[config.mk]
export PLATFORM = ihp-sg13g2
export DESIGN_NAME = fila_instrucoes_param
export DESIGN_NICKNAME = d
export VERILOG_FILES = /design/src/rtl/fila_pkg.sv /design/src/rtl/fila_mem.sv /design/src/rtl/fila_instrucoes_param.sv
export SDC_FILE = /design/constraint.sdc
export NUM_CORES = 1
export LEC_CHECK = 0
export BUFFER_PORTS_ARGS = -buffer_cell sg13g2_buf_2
export CAP_MARGIN = 5
export CORE_ASPECT_RATIO = 0.7
export CORE_MARGIN = 20
export CORE_UTILIZATION = 55
export CTS_BUF_LIST = sg13g2_buf_16
export DETAILED_ROUTE_END_ITERATION = 8
export GPL_TIMING_DRIVEN = 0
export PLACE_DENSITY = 0.86
export SETUP_SLACK_MARGIN = 0.5
export SYNTH_ARGS = -nofsm -noshare
export SYNTH_HDL_FRONTEND = slang
export SYNTH_SLANG_ARGS = --single-unit
[constraint.sdc]
create_clock -name Clock -period 2.4 [get_ports Clock]
set_input_delay 0.24 -clock Clock [delete_from_list [all_inputs] [get_ports Clock]]
set_output_delay 0.24 -clock Clock [all_outputs]
set_load 0.05 [all_outputs]
[src/rtl/fila_pkg.sv]
`default_nettype none
// ============================================================================
// Module      : fila_pkg
// Description : Shared definitions for the parametrised instruction queue:
//               default geometry, a ceil-log2 helper for pointer and
//               occupancy widths, and the NOP word shown on an empty head.
// Revision    : 1.0 - initial release
// ============================================================================
package fila_pkg;

  localparam int INSTR_W_DEF = 16;
  localparam int DEPTH_DEF   = 16;

  // Word presented on the head output while the queue is empty.
  localparam int unsigned INSTR_NOP = 0;

  // Ceil-log2, used for pointer width (DEPTH) and occupancy width (DEPTH+1).
  function automatic int clog2(input int value);
    int r = 0;
    int v = value - 1;
    while (v > 0) begin
      r = r + 1;
      v = v >> 1;
    end
    return r;
  endfunction

endpackage
`default_nettype wire

[src/rtl/fila_mem.sv]
`default_nettype none
// ============================================================================
// Module      : fila_mem
// Description : DEPTH x INSTR_W register array, one synchronous write port
//               and two asynchronous read ports (head and head+1).
// Ports       : clk            - rising-edge clock for the write port
//               we/waddr/wdata - write enable, address, data
//               raddr0/rdata0  - first asynchronous read port
//               raddr1/rdata1  - second asynchronous read port
// Revision    : 1.0 - initial release
// ============================================================================
module fila_mem #(
  parameter int INSTR_W = 16,
  parameter int DEPTH   = 16,
  parameter int PTR_W   = 4
) (
  input  logic               clk,
  input  logic               we,
  input  logic [PTR_W-1:0]   waddr,
  input  logic [INSTR_W-1:0] wdata,
  input  logic [PTR_W-1:0]   raddr0,
  input  logic [PTR_W-1:0]   raddr1,
  output logic [INSTR_W-1:0] rdata0,
  output logic [INSTR_W-1:0] rdata1
);

  // Storage has no reset: contents are only ever read behind valid pointers.
  logic [INSTR_W-1:0] mem_q [DEPTH];

  always_ff @(posedge clk) begin
    if (we) begin
      mem_q[waddr] <= wdata;
    end
  end

  assign rdata0 = mem_q[raddr0];
  assign rdata1 = mem_q[raddr1];

endmodule
`default_nettype wire

[src/rtl/fila_instrucoes_param.sv]
`default_nettype none
// ============================================================================
// Module      : fila_instrucoes_param
// Description : Parametrised show-ahead instruction queue between fetch and
//               dispatch. Push/pop with occupancy count, almost-full flag,
//               synchronous flush and one-cycle rejection pulses.
//               Optional macro FILA_DUAL_POP_EN adds a second pop port
//               (Pop2) with a head+1 output for dual-issue dispatch.
// Ports       : Clock, Reset (async, active-high)
//               Push/Din, Pop, Flush           - control and write data
//               Instrucao_Despachada, Valid    - show-ahead head
//               Full, Empty, Almost_Full, Count - occupancy status
//               Push_Rejeitado, Pop_Rejeitado  - dropped-request pulses
//               Pop2, Instrucao_Despachada2, Valid2 (FILA_DUAL_POP_EN only)
// Revision    : 1.0 - initial release
// ============================================================================
module fila_instrucoes_param
  import fila_pkg::*;
#(
  parameter int INSTR_W  = INSTR_W_DEF,
  parameter int DEPTH    = DEPTH_DEF,
  parameter int AF_LEVEL = DEPTH - 2
) (
  input  logic                        Clock,
  input  logic                        Reset,
  input  logic                        Push,
  input  logic [INSTR_W-1:0]          Din,
  input  logic                        Pop,
  input  logic                        Flush,
  output logic [INSTR_W-1:0]          Instrucao_Despachada,
  output logic                        Valid,
  output logic                        Full,
  output logic                        Empty,
  output logic                        Almost_Full,
  output logic [clog2(DEPTH+1)-1:0]   Count,
  output logic                        Push_Rejeitado,
  output logic                        Pop_Rejeitado
`ifdef FILA_DUAL_POP_EN
  ,
  input  logic                        Pop2,
  output logic [INSTR_W-1:0]          Instrucao_Despachada2,
  output logic                        Valid2
`endif
);

  localparam int PTR_W = clog2(DEPTH);
  localparam int CNT_W = clog2(DEPTH + 1);

  logic [PTR_W-1:0]   rd_ptr_q, rd_ptr_d;
  logic [PTR_W-1:0]   wr_ptr_q, wr_ptr_d;
  logic [CNT_W-1:0]   count_q, count_d;
  logic               push_rej_q, push_rej_d;
  logic               pop_rej_q, pop_rej_d;

  logic               full, empty, two_plus;
  logic               push_ok, pop_ok, pop_rej;
  logic [1:0]         pop_cnt;
  logic [PTR_W-1:0]   rd_addr1;
  logic [INSTR_W-1:0] rd_data0, rd_data1;

  assign full     = (count_q == CNT_W'(DEPTH));
  assign empty    = (count_q == '0);
  assign two_plus = (count_q >= CNT_W'(2));
  assign rd_addr1 = rd_ptr_q + PTR_W'(1);

  // A full queue still takes a push when a pop frees the head slot in the
  // same cycle; the pop is always accepted then, since full implies non-empty.
  assign push_ok = Push & (~full | Pop);
  assign pop_ok  = Pop & ~empty;

`ifdef FILA_DUAL_POP_EN
  logic pop2_ok;
  // Second entry leaves only alongside the first and only if it exists.
  assign pop2_ok = Pop & Pop2 & two_plus;
  assign pop_cnt = {1'b0, pop_ok} + {1'b0, pop2_ok};
  assign pop_rej = (Pop & empty) | (Pop2 & ~Pop) | (Pop & Pop2 & ~two_plus);
`else
  assign pop_cnt = {1'b0, pop_ok};
  assign pop_rej = Pop & empty;
`endif

  always_comb begin
    rd_ptr_d   = rd_ptr_q;
    wr_ptr_d   = wr_ptr_q;
    count_d    = count_q;
    push_rej_d = 1'b0;
    pop_rej_d  = 1'b0;
    if (Flush) begin
      // Flush discards everything; concurrent requests are silently dropped.
      rd_ptr_d = '0;
      wr_ptr_d = '0;
      count_d  = '0;
    end else begin
      if (push_ok) begin
        wr_ptr_d = wr_ptr_q + PTR_W'(1);
      end
      rd_ptr_d   = rd_ptr_q + PTR_W'(pop_cnt);
      count_d    = count_q + CNT_W'(push_ok) - CNT_W'(pop_cnt);
      push_rej_d = Push & ~push_ok;
      pop_rej_d  = pop_rej;
    end
  end

  always_ff @(posedge Clock or posedge Reset) begin
    if (Reset) begin
      rd_ptr_q   <= '0;
      wr_ptr_q   <= '0;
      count_q    <= '0;
      push_rej_q <= 1'b0;
      pop_rej_q  <= 1'b0;
    end else begin
      rd_ptr_q   <= rd_ptr_d;
      wr_ptr_q   <= wr_ptr_d;
      count_q    <= count_d;
      push_rej_q <= push_rej_d;
      pop_rej_q  <= pop_rej_d;
    end
  end

  fila_mem #(
    .INSTR_W (INSTR_W),
    .DEPTH   (DEPTH),
    .PTR_W   (PTR_W)
  ) u_mem (
    .clk    (Clock),
    .we     (push_ok & ~Flush),
    .waddr  (wr_ptr_q),
    .wdata  (Din),
    .raddr0 (rd_ptr_q),
    .raddr1 (rd_addr1),
    .rdata0 (rd_data0),
    .rdata1 (rd_data1)
  );

  assign Instrucao_Despachada = empty ? INSTR_W'(INSTR_NOP) : rd_data0;
  assign Valid          = ~empty;
  assign Full           = full;
  assign Empty          = empty;
  assign Almost_Full    = (count_q >= CNT_W'(AF_LEVEL));
  assign Count          = count_q;
  assign Push_Rejeitado = push_rej_q;
  assign Pop_Rejeitado  = pop_rej_q;

`ifdef FILA_DUAL_POP_EN
  assign Instrucao_Despachada2 = two_plus ? rd_data1 : INSTR_W'(INSTR_NOP);
  assign Valid2                = two_plus;
`else
  // Second read port only feeds the dual-issue outputs.
  logic unused_rd_data1;
  assign unused_rd_data1 = ^rd_data1;
`endif

endmodule
`default_nettype wire

==> results.cfg, run 1 <==
[synth]
avgSynthCellArea_um2 = 26.77
synthesis.area_um2 = 23450
netlist_instances = 876
synth_warnings = 1
synth_top_area_cell = dfrbpq_1
synth_top_area_share_pct = 56.62
ys_seq_elements = 271
ys_seq_area_share_pct = 56.62
synth_flop_cell = dfrbpq_1
synthTopCellsByArea = dfrbpq_1, mux2_1, mux4_1, buf_1, buf_8
ys_types = 33

[cells_and_area]
final_cell_mix = mux2_1, dfrbpq_1, tiehi
fill_cells = 1522
utilization_pct = 71.41
drive_above_1_share_pct = 16.69
fin_cells = 1288
antenna_cells = 0
seqCellArea_um2 = 13280
nets = 1304
syn_to_final_growth_pct = 24.71
mostFrequentLayoutCell = mux2_1
multi_input_area_um2 = 8979

[clock_network]
cts_tree = built
cts.clk_slew.worst_paths_ps = 20
cts_sinks = 271
clk_latency_ps = 270
cts-buffers-inserted = 43
htree_levels = 3
clockBufferDepth = 3
root_buffer = buf_16

[detailed_routing]
routedWlPerCell_um = 38.33
routed_wl_mm = 49.37
vias = 8216
ant_nets = 0
vias_per_cell = 6.379
drt_iter0_drc = 448
remaining_drc_errors = 0
drtPass1Iterations = 5

[hold_path]
worstHoldPathType = primary input to flop
min_path_cells = 2
hold_start = Flush
whs_endpoint = Count[3]

[floorplanning]
die_w_um = 286.8
die_area_um2 = 61020
floorplan.initialDensity_pct = 57.26
placementRows = 44
n_tap_cell = 0
die_h_um = 212.8
core-area_um2 = 40950
pin_count = 48

[worst_setup_path]
path_class = flop to output pin
cp_data_arrival_time_ps = 1630
crit_path_start_kind = flop
ff2ff_setup_slack_ps = 560
r2r-end = u_mem.mem_q[5][3]
r2r_cells = 11
reg2reg_from = Count[0]
end_kind = output pin
cp_max_fo = 8
cp.required_ps = 2160

[sta]
setup_viol = 0
whs_ps = 222.3
hold_violations = 0
fin_ws_ps = 528.6
slew_headroom_pct = 87.83
clock_skew_ps = 9.495
timing.final.crit_share_pct = 77.97
drv_slew = 0
fin_crit_ps = 1871
drv_fanout = 0
max_freq_ghz = 0.5344
worst_pin_slew_ps = 305.1
rsz0062_at_grt = yes

[placed_design]
place_congestion = 0.4693
dp_hpwl_mm = 35.29
dp.cells = 1222
portBuffers = 28
dp_slack_ps = -94.41

[power]
p_per_area_nw_per_um2 = 448.2
leakagePower_uw = 1.004
ir_drop_v = 0.003239

[global_route]
grt_max_degree = 9
track_usage_pct = 10.11
grt_overflow_total = 0
first_global_vias = 8694
grt_pass1_wl_mm = 68.95
antenna_found_initial = 0

[job]
cap_violations = 0

[status]
outcome = completed
-- power breakdown --
group	switching (µW)	internal [µW]	total [µW]
clock network	1430	2970	4400
logic	979	903	1880
registers	152	6670	6820
-- synthesized netlist by cell type, types with 6 or more instances --
cell type and count:
nand2_1 15, dfrbpq_1 271, nor2_1 27, mux2_1 277
inv_1 6, xor2_1 8, nand2b_1 6, a21oi_1 21
mux4_1 63, o21ai_1 7, a221oi_1 12, nand2_2 8
buf_2 19, nor2b_1 16, buf_1 59, buf_4 13
buf_8 17
-- cell families (layout without fill, tap and decap cells) --
| group | count (synthesis) | count (layout) | share of synthesized area, % |
|---|---|---|---|
| muxes | 340 | 340 | 31.67 |
| DFF | 271 | 271 | 56.62 |
| buffers and inverters | 114 | 271 | 5.215 |
| and+or+nand+nor | 96 | 96 | 3.830 |
| AOI/OAI and AO/OA | 44 | 44 | 2.019 |
| xor gates and xnor gates | 10 | 10 | 0.6190 |
| other | 1 | 256 | 0.03095 |
-- metrics by stage --
stage          TNS [ps]  cell area (µm²)  power, µW
2_1_floorplan         0            25300       7969
3_3_place_gp          0            25550       8374
3_5_place_dp     -270.1            26010       8480
4_1_cts               0            28780      12960
5_1_grt               0            29240      13380
6_report              0            29240      13110
-- critical path, stage by stage, from the launching register on --
cell and delay (ps):
dfrbpq_2 180, buf_8 90, buf_16 80, buf_16 80, buf_16 70, buf_16 80, buf_16 70, mux4_1 220
a21oi_2 70, a221oi_1 220, buf_4 200
-- repair_timing --
| action | CTS | global route |
|---|---|---|
| resized for setup | 109 | 48 |
| setup endpoints to repair | 145 | 83 |
| setup buffers | 5 | 11 |
| pin swaps | 6 | 8 |
| gates cloned | 0 | 0 |
| hold buffers | 0 | 0 |
-- metal layers --
| metal | track usage, % | wire length, µm | up-vias |
|---|---|---|---|
| Metal3 | 18.67 | 24140 | 276 |
| Metal2 | 21.75 | 22770 | 3903 |
| Metal5 | 0 | 93 | - |
| Metal1 | - | - | 4031 |
| Metal4 | 0.2907 | 2368 | 6 |
-- cell type report --
class                   instances  area share, %
plain buffers                 108          4.883
clock buffers                  49          7.600
clock inverters                 1        0.01861
inverters                       6         0.1179
multi-input cells             490          30.70
flip-flops and latches        271          45.40
tie cells                     256          6.353
repair buffers                107          4.920
-- how the worst max path moves through the flow --
stage	start	to	slack, ps
floorplan	Count[0]	Instrucao_Despachada[11]	530
global placement	rd_ptr_q[0]	Instrucao_Despachada[0]	460
detailed placement	rd_ptr_q[2]	Instrucao_Despachada[0]	-90
CTS	rd_ptr_q[2]	Instrucao_Despachada[0]	450
global route	rd_ptr_q[0]	Instrucao_Despachada[0]	450
finish	rd_ptr_q[2]	Instrucao_Despachada[8]	530
-- flip-flops by register name, summed over array words and instances, names as in the netlist --
| register | flops |
|---|---|
| u_mem.mem_q | 256 |
| Count | 5 |
| rd_ptr_q | 4 |
| wr_ptr_q | 4 |
| Pop_Rejeitado | 1 |
| Push_Rejeitado | 1 |
No activity file was read; power rests on OpenSTA's default activity.
==> run 2, diff against run 1 <==
- clock period: 2.4 -> 1.8 ns (I/O delays scaled with it)
==> results.cfg, run 2 (synthesis results as in run 1) <==
[status]
outcome = finished with violations
violations = negative setup slack

[clock_network]
cts.hold.buffers_added = 0
cts_tree = built
cts-buffers-inserted = 43
cts_sinks = 271
root_buffer = buf_16
cts.clk_slew.worst_paths_ps = 30
htree_levels = 3
clockBufferDepth = 3
clk_latency_ps = 270

[detailed_routing]
dr_wl_metal4_mm = 6.555
remaining_drc_errors = 0
metal2_length_mm = 32.48
route.metal3.wl_mm = 29.40
vias = 10110
routedWlPerCell_um = 48.60
drtPass1Iterations = 5
drt_iter0_drc = 1030
routed_wl_mm = 68.62
ant_nets = 0
vias_per_cell = 7.159

[cells_and_area]
multi_input_area_um2 = 9119
fin_cells = 1412
mostFrequentLayoutCell = mux2_1
top_register = u_mem.mem_q
largest_register_ffs = 256
seqCellArea_um2 = 13290
nets = 1428
final_cell_mix = mux2_1, dfrbpq_1, tiehi
utilization_pct = 81.88
fill_cells = 1073
drive_above_1_share_pct = 24.22
syn_to_final_growth_pct = 43.01
antenna_cells = 0

[floorplanning]
n_tap_cell = 0
placementRows = 44
core-area_um2 = 40950
floorplan.initialDensity_pct = 57.26
die_h_um = 212.8
pin_count = 48
die_area_um2 = 61020
die_w_um = 286.8

[worst_setup_path]
crit_top_cell = buf_8
crit_path_start_kind = flop
end_kind = output pin
cp_data_arrival_time_ps = 1820
r2r_cells = 19
cpMaxStageDelayCell = mux4_1
cp.required_ps = 1620
r2r-end = rd_ptr_q[2]
ff2ff_setup_slack_ps = -170
reg2reg_from = Count[0]
critical_path.endpoint = Instrucao_Despachada[15]
cpPeakStageDelay_ps = 280
startpoint = rd_ptr_q[2]
cp_cell_sequence = buf_8 -> buf_2 -> buf_8 -> buf_16 -> mux4_1 -> mux2_1 -> nor2_2 -> a221oi_1 -> buf_4
path_class = flop to output pin
cp_max_fo = 8

[power]
p_per_area_nw_per_um2 = 559.0
ir_drop_v = 0.005336
leakagePower_uw = 0.8761

[sta]
drv_fanout = 0
tns_ps = -2873
setup_viol = 90
clock_skew_ps = 7.875
fin_ws_ps = -197.0
max_freq_ghz = 0.5007
drv_slew = 0
slew_headroom_pct = 86.62
worst_pin_slew_ps = 335.5
hold_violations = 0
rsz0062_at_grt = yes
fin_crit_ps = 1997
timing.final.crit_share_pct = 110.9

[placed_design]
portBuffers = 28
dp.cells = 1222
dp_slack_ps = -514.0
place_congestion = 0.4939
dp_hpwl_mm = 35.70

[global_route]
grt_pass1_wl_mm = 83.12
grt_overflow_total = 0
grt_max_degree = 9
first_global_vias = 9463
antenna_found_initial = 0
track_usage_pct = 12.40

[job]
cap_violations = 0

[hold_path]
worstHoldPathType = primary input to flop
==> run 2: worst min path at each step <==
stage	from	end	slack, ps	cells after the start
detailed placement	u_mem.mem_q[13][5]	u_mem.mem_q[13][5]	310	1
global route	Flush	Count[3]	150	2
finish	Flush	Count[3]	180	2
global placement	u_mem.mem_q[13][1]	u_mem.mem_q[13][1]	310	1
CTS	Flush	Count[4]	140	2
floorplan	u_mem.mem_q[7][11]	u_mem.mem_q[7][11]	300	1
==> run 2: metal layers <==
layer   GRT usage (%)  vias to the layer above  share of wire [%]
Metal3          20.52                      745                 43
Metal1              -                     4275                  -
Metal4         0.7161                       31                9.6
Metal2          29.30                     5057                 47
Metal5              0                        -               0.28
==> run 2: where the power goes <==
part           internal (µW)  switching [µW]  total (µW)
logic                   1890            1720        3610
clock network           3960            2040        6000
registers               8900             240        9140
total                  14700            4000       18700
==> run 2: what timing repair did <==
item | CTS | global route
resized for setup | 252 | 113
setup buffers | 62 | 78
setup endpoints to repair | 284 | 285
pin swaps | 19 | 22
==> run 2: area by class of cell <==
class	instances	area share [%]
flip-flops and latches	271	39.62
multi-input cells	490	27.19
repair buffers	231	14.61
clock buffers	49	6.628
plain buffers	108	6.287
tie cells	256	5.541
inverters	6	0.1028
clock inverters	1	0.01623
==> run 2: stage by stage <==
step | hold WS, ps | instance area, µm² | total power (µW)
final | 182.3 | 33530 | 18750
after global routing | 154.4 | 33530 | 19050
after CTS | 139.0 | 31710 | 18080
after detailed placement | 310.0 | 26730 | 11390
after global placement | 307.9 | 26280 | 11240
after floorplan | 298.7 | 26020 | 10700
==> run 2: worst max-delay path, delay by kind of cell, from the launching register on <==
kind | cells | cell delay [ps]
compound gates | 1 | 200
mux | 2 | 460
flops | 1 | 190
buf+inv | 5 | 610
simple gates | 1 | 70
==> run 3, diff against run 2 <==
- GPL_TIMING_DRIVEN: 0 -> not set
==> results.cfg, run 3 (synthesis results as in run 1) <==
[power]
ir_drop_v = 0.01210
leakagePower_uw = 0.9939
p_int_uw = 14090
combPwrFrac_pct = 14.2
clockPowerShare_pct = 33.4
swShare_pct = 19.30
p_per_area_nw_per_um2 = 588.8
power_switching_uw = 3369
pwr-share-seq_pct = 52.3
p_total_uw = 17460

[clock_network]
htree_levels = 3
root_buffer = buf_16
clk_latency_ps = 260
cts.clk_slew.worst_paths_ps = 30
clockBufferDepth = 3
cts_tree = built
cts_sinks = 271
cts-buffers-inserted = 43

[global_route]
grt_pass1_wl_mm = 65.22
antenna_found_initial = 0
grt_max_degree = 9
track_usage_pct = 9.332
grt_overflow_total = 0
first_global_vias = 8530

[cells_and_area]
fin_cells = 1293
top_register = u_mem.mem_q
design_area_um2 = 29650
largest_register_ffs = 256
mostFrequentLayoutCell = mux2_1
final_cell_mix = mux2_1, dfrbpq_1, tiehi
multi_input_area_um2 = 9032
nets = 1309
drive_above_1_share_pct = 18.48
antenna_cells = 0
fill_cells = 1461
syn_to_final_growth_pct = 26.43
seqCellArea_um2 = 13290

[worst_setup_path]
cp_top_family = compound AO/OA/AOI/OAI gates
cp_data_arrival_time_ps = 1660
r2r_cells = 9
end_kind = output pin
cpMaxStageDelayCell = a221oi_1
cpPeakStageDelay_ps = 390
cp_cell_sequence = buf_8 -> mux4_1 -> nor2b_1 -> a21oi_1 -> a221oi_1 -> buf_4
cp.required_ps = 1620
reg2reg_from = Count[1]
crit_path_start_kind = flop
path_class = flop to output pin
ff2ff_setup_slack_ps = 350
path_buf_inv = 2
r2r-end = u_mem.mem_q[8][7]
cp_max_fo = 8

[floorplanning]
n_tap_cell = 0
die_w_um = 286.8
die_area_um2 = 61020
die_h_um = 212.8
placementRows = 44
floorplan.initialDensity_pct = 57.26
core-area_um2 = 40950
pin_count = 48

[status]
outcome = finished with violations
violations = negative setup slack

[detailed_routing]
vias_per_cell = 6.319
ant_nets = 0
vias = 8170
drtPass1Iterations = 5
drt_iter0_drc = 481
routedWlPerCell_um = 36.20
routed_wl_mm = 46.80
remaining_drc_errors = 0

[placed_design]
portBuffers = 47
place_congestion = 0.4840
dp.cells = 1188
place_area_um2 = 25580
dp_hpwl_mm = 30.53
dp_slack_ps = 200.0

[job]
cap_violations = 0

[sta]
hold_violations = 0
drv_fanout = 0
fin_ws_ps = -37.42
fin_crit_ps = 1837
slew_headroom_pct = 83.14
timing.final.crit_share_pct = 102.1
setup_viol = 2
drv_slew = 0
worst_pin_slew_ps = 422.8
max_freq_ghz = 0.5442
clock_skew_ps = 10.52
rsz0062_at_grt = yes

[hold_path]
worstHoldPathType = primary input to flop
min_path_cells = 2
hold_start = Din[0]
whs_endpoint = u_mem.mem_q[0][0]
==> run 3: cell types whose count changed in the layout (fill, tap and decap cells not counted), moves of 3 or more <==
cell,delta
dfrbpq_2,+3
a21oi_2,-13
buf_4,-7
buf_16,-56
dfrbpq_1,-3
a21oi_1,+13
buf_1,-29
buf_2,+22
buf_8,-49
==> run 3: worst max path at each step <==
stage	from	end	slack (ps)	cells after the start
finish	rd_ptr_q[2]	Instrucao_Despachada[1]	-40	6
global route	rd_ptr_q[2]	Instrucao_Despachada[15]	-110	6
CTS	Count[1]	Instrucao_Despachada[15]	30	5
detailed placement	rd_ptr_q[2]	Instrucao_Despachada[10]	200	7
global placement	rd_ptr_q[2]	Instrucao_Despachada[2]	220	8
floorplan	Count[0]	Count[0]	390	9
==> run 3: power by group through the flow <==
| stage | clock network (µW) | logic [µW] | registers, µW |
|---|---|---|---|
| finish | 5840 | 2490 | 9130 |
| global route | 6060 | 2640 | 9170 |
| global placement | 0 | 2030 | 9170 |
| detailed placement | 0 | 2060 | 9190 |
| CTS | 5830 | 2220 | 9130 |
| floorplan | 0 | 1590 | 9110 |
==> run 3: repair_timing <==
item	in CTS	in global routing
hold buffers	0	0
setup buffers	20	35
gates cloned	0	0
pin swaps	14	17
gates resized for setup	102	100
setup endpoints to repair	241	263
==> run 3: metal layers <==
layer / routed length (µm) / share of wire (%) / track usage, %
Metal5: 0 / 0 / 0
Metal4: 1786 / 3.8 / 0.1560
Metal3: 20350 / 43 / 15.54
Metal2: 24670 / 53 / 22.31
==> run 3: through the flow <==
| stage | setup TNS (ps) | util (%) | hold slack [ps] |
|---|---|---|---|
| 2_1_floorplan | 0 | - | 298.7 |
| 3_3_place_gp | 0 | 62.47 | 308.1 |
| 3_5_place_dp | 0 | 62.47 | 309.6 |
| 4_1_cts | 0 | 69.68 | 100.1 |
| 5_1_grt | -286.8 | 72.39 | 98.43 |
| 6_report | -41.51 | 72.39 | 128.2 |
==> run 3: cell type report <==
| type | count | share of cell area [%] |
|---|---|---|
| Clock inverter | 1 | 0.01836 |
| Clock buffer | 49 | 7.497 |
| Tie cell | 256 | 6.267 |
| Multi-Input combinational cell | 490 | 30.47 |
| Inverter | 6 | 0.1285 |
| Timing Repair Buffer | 220 | 10.79 |
| Sequential cell | 271 | 44.83 |
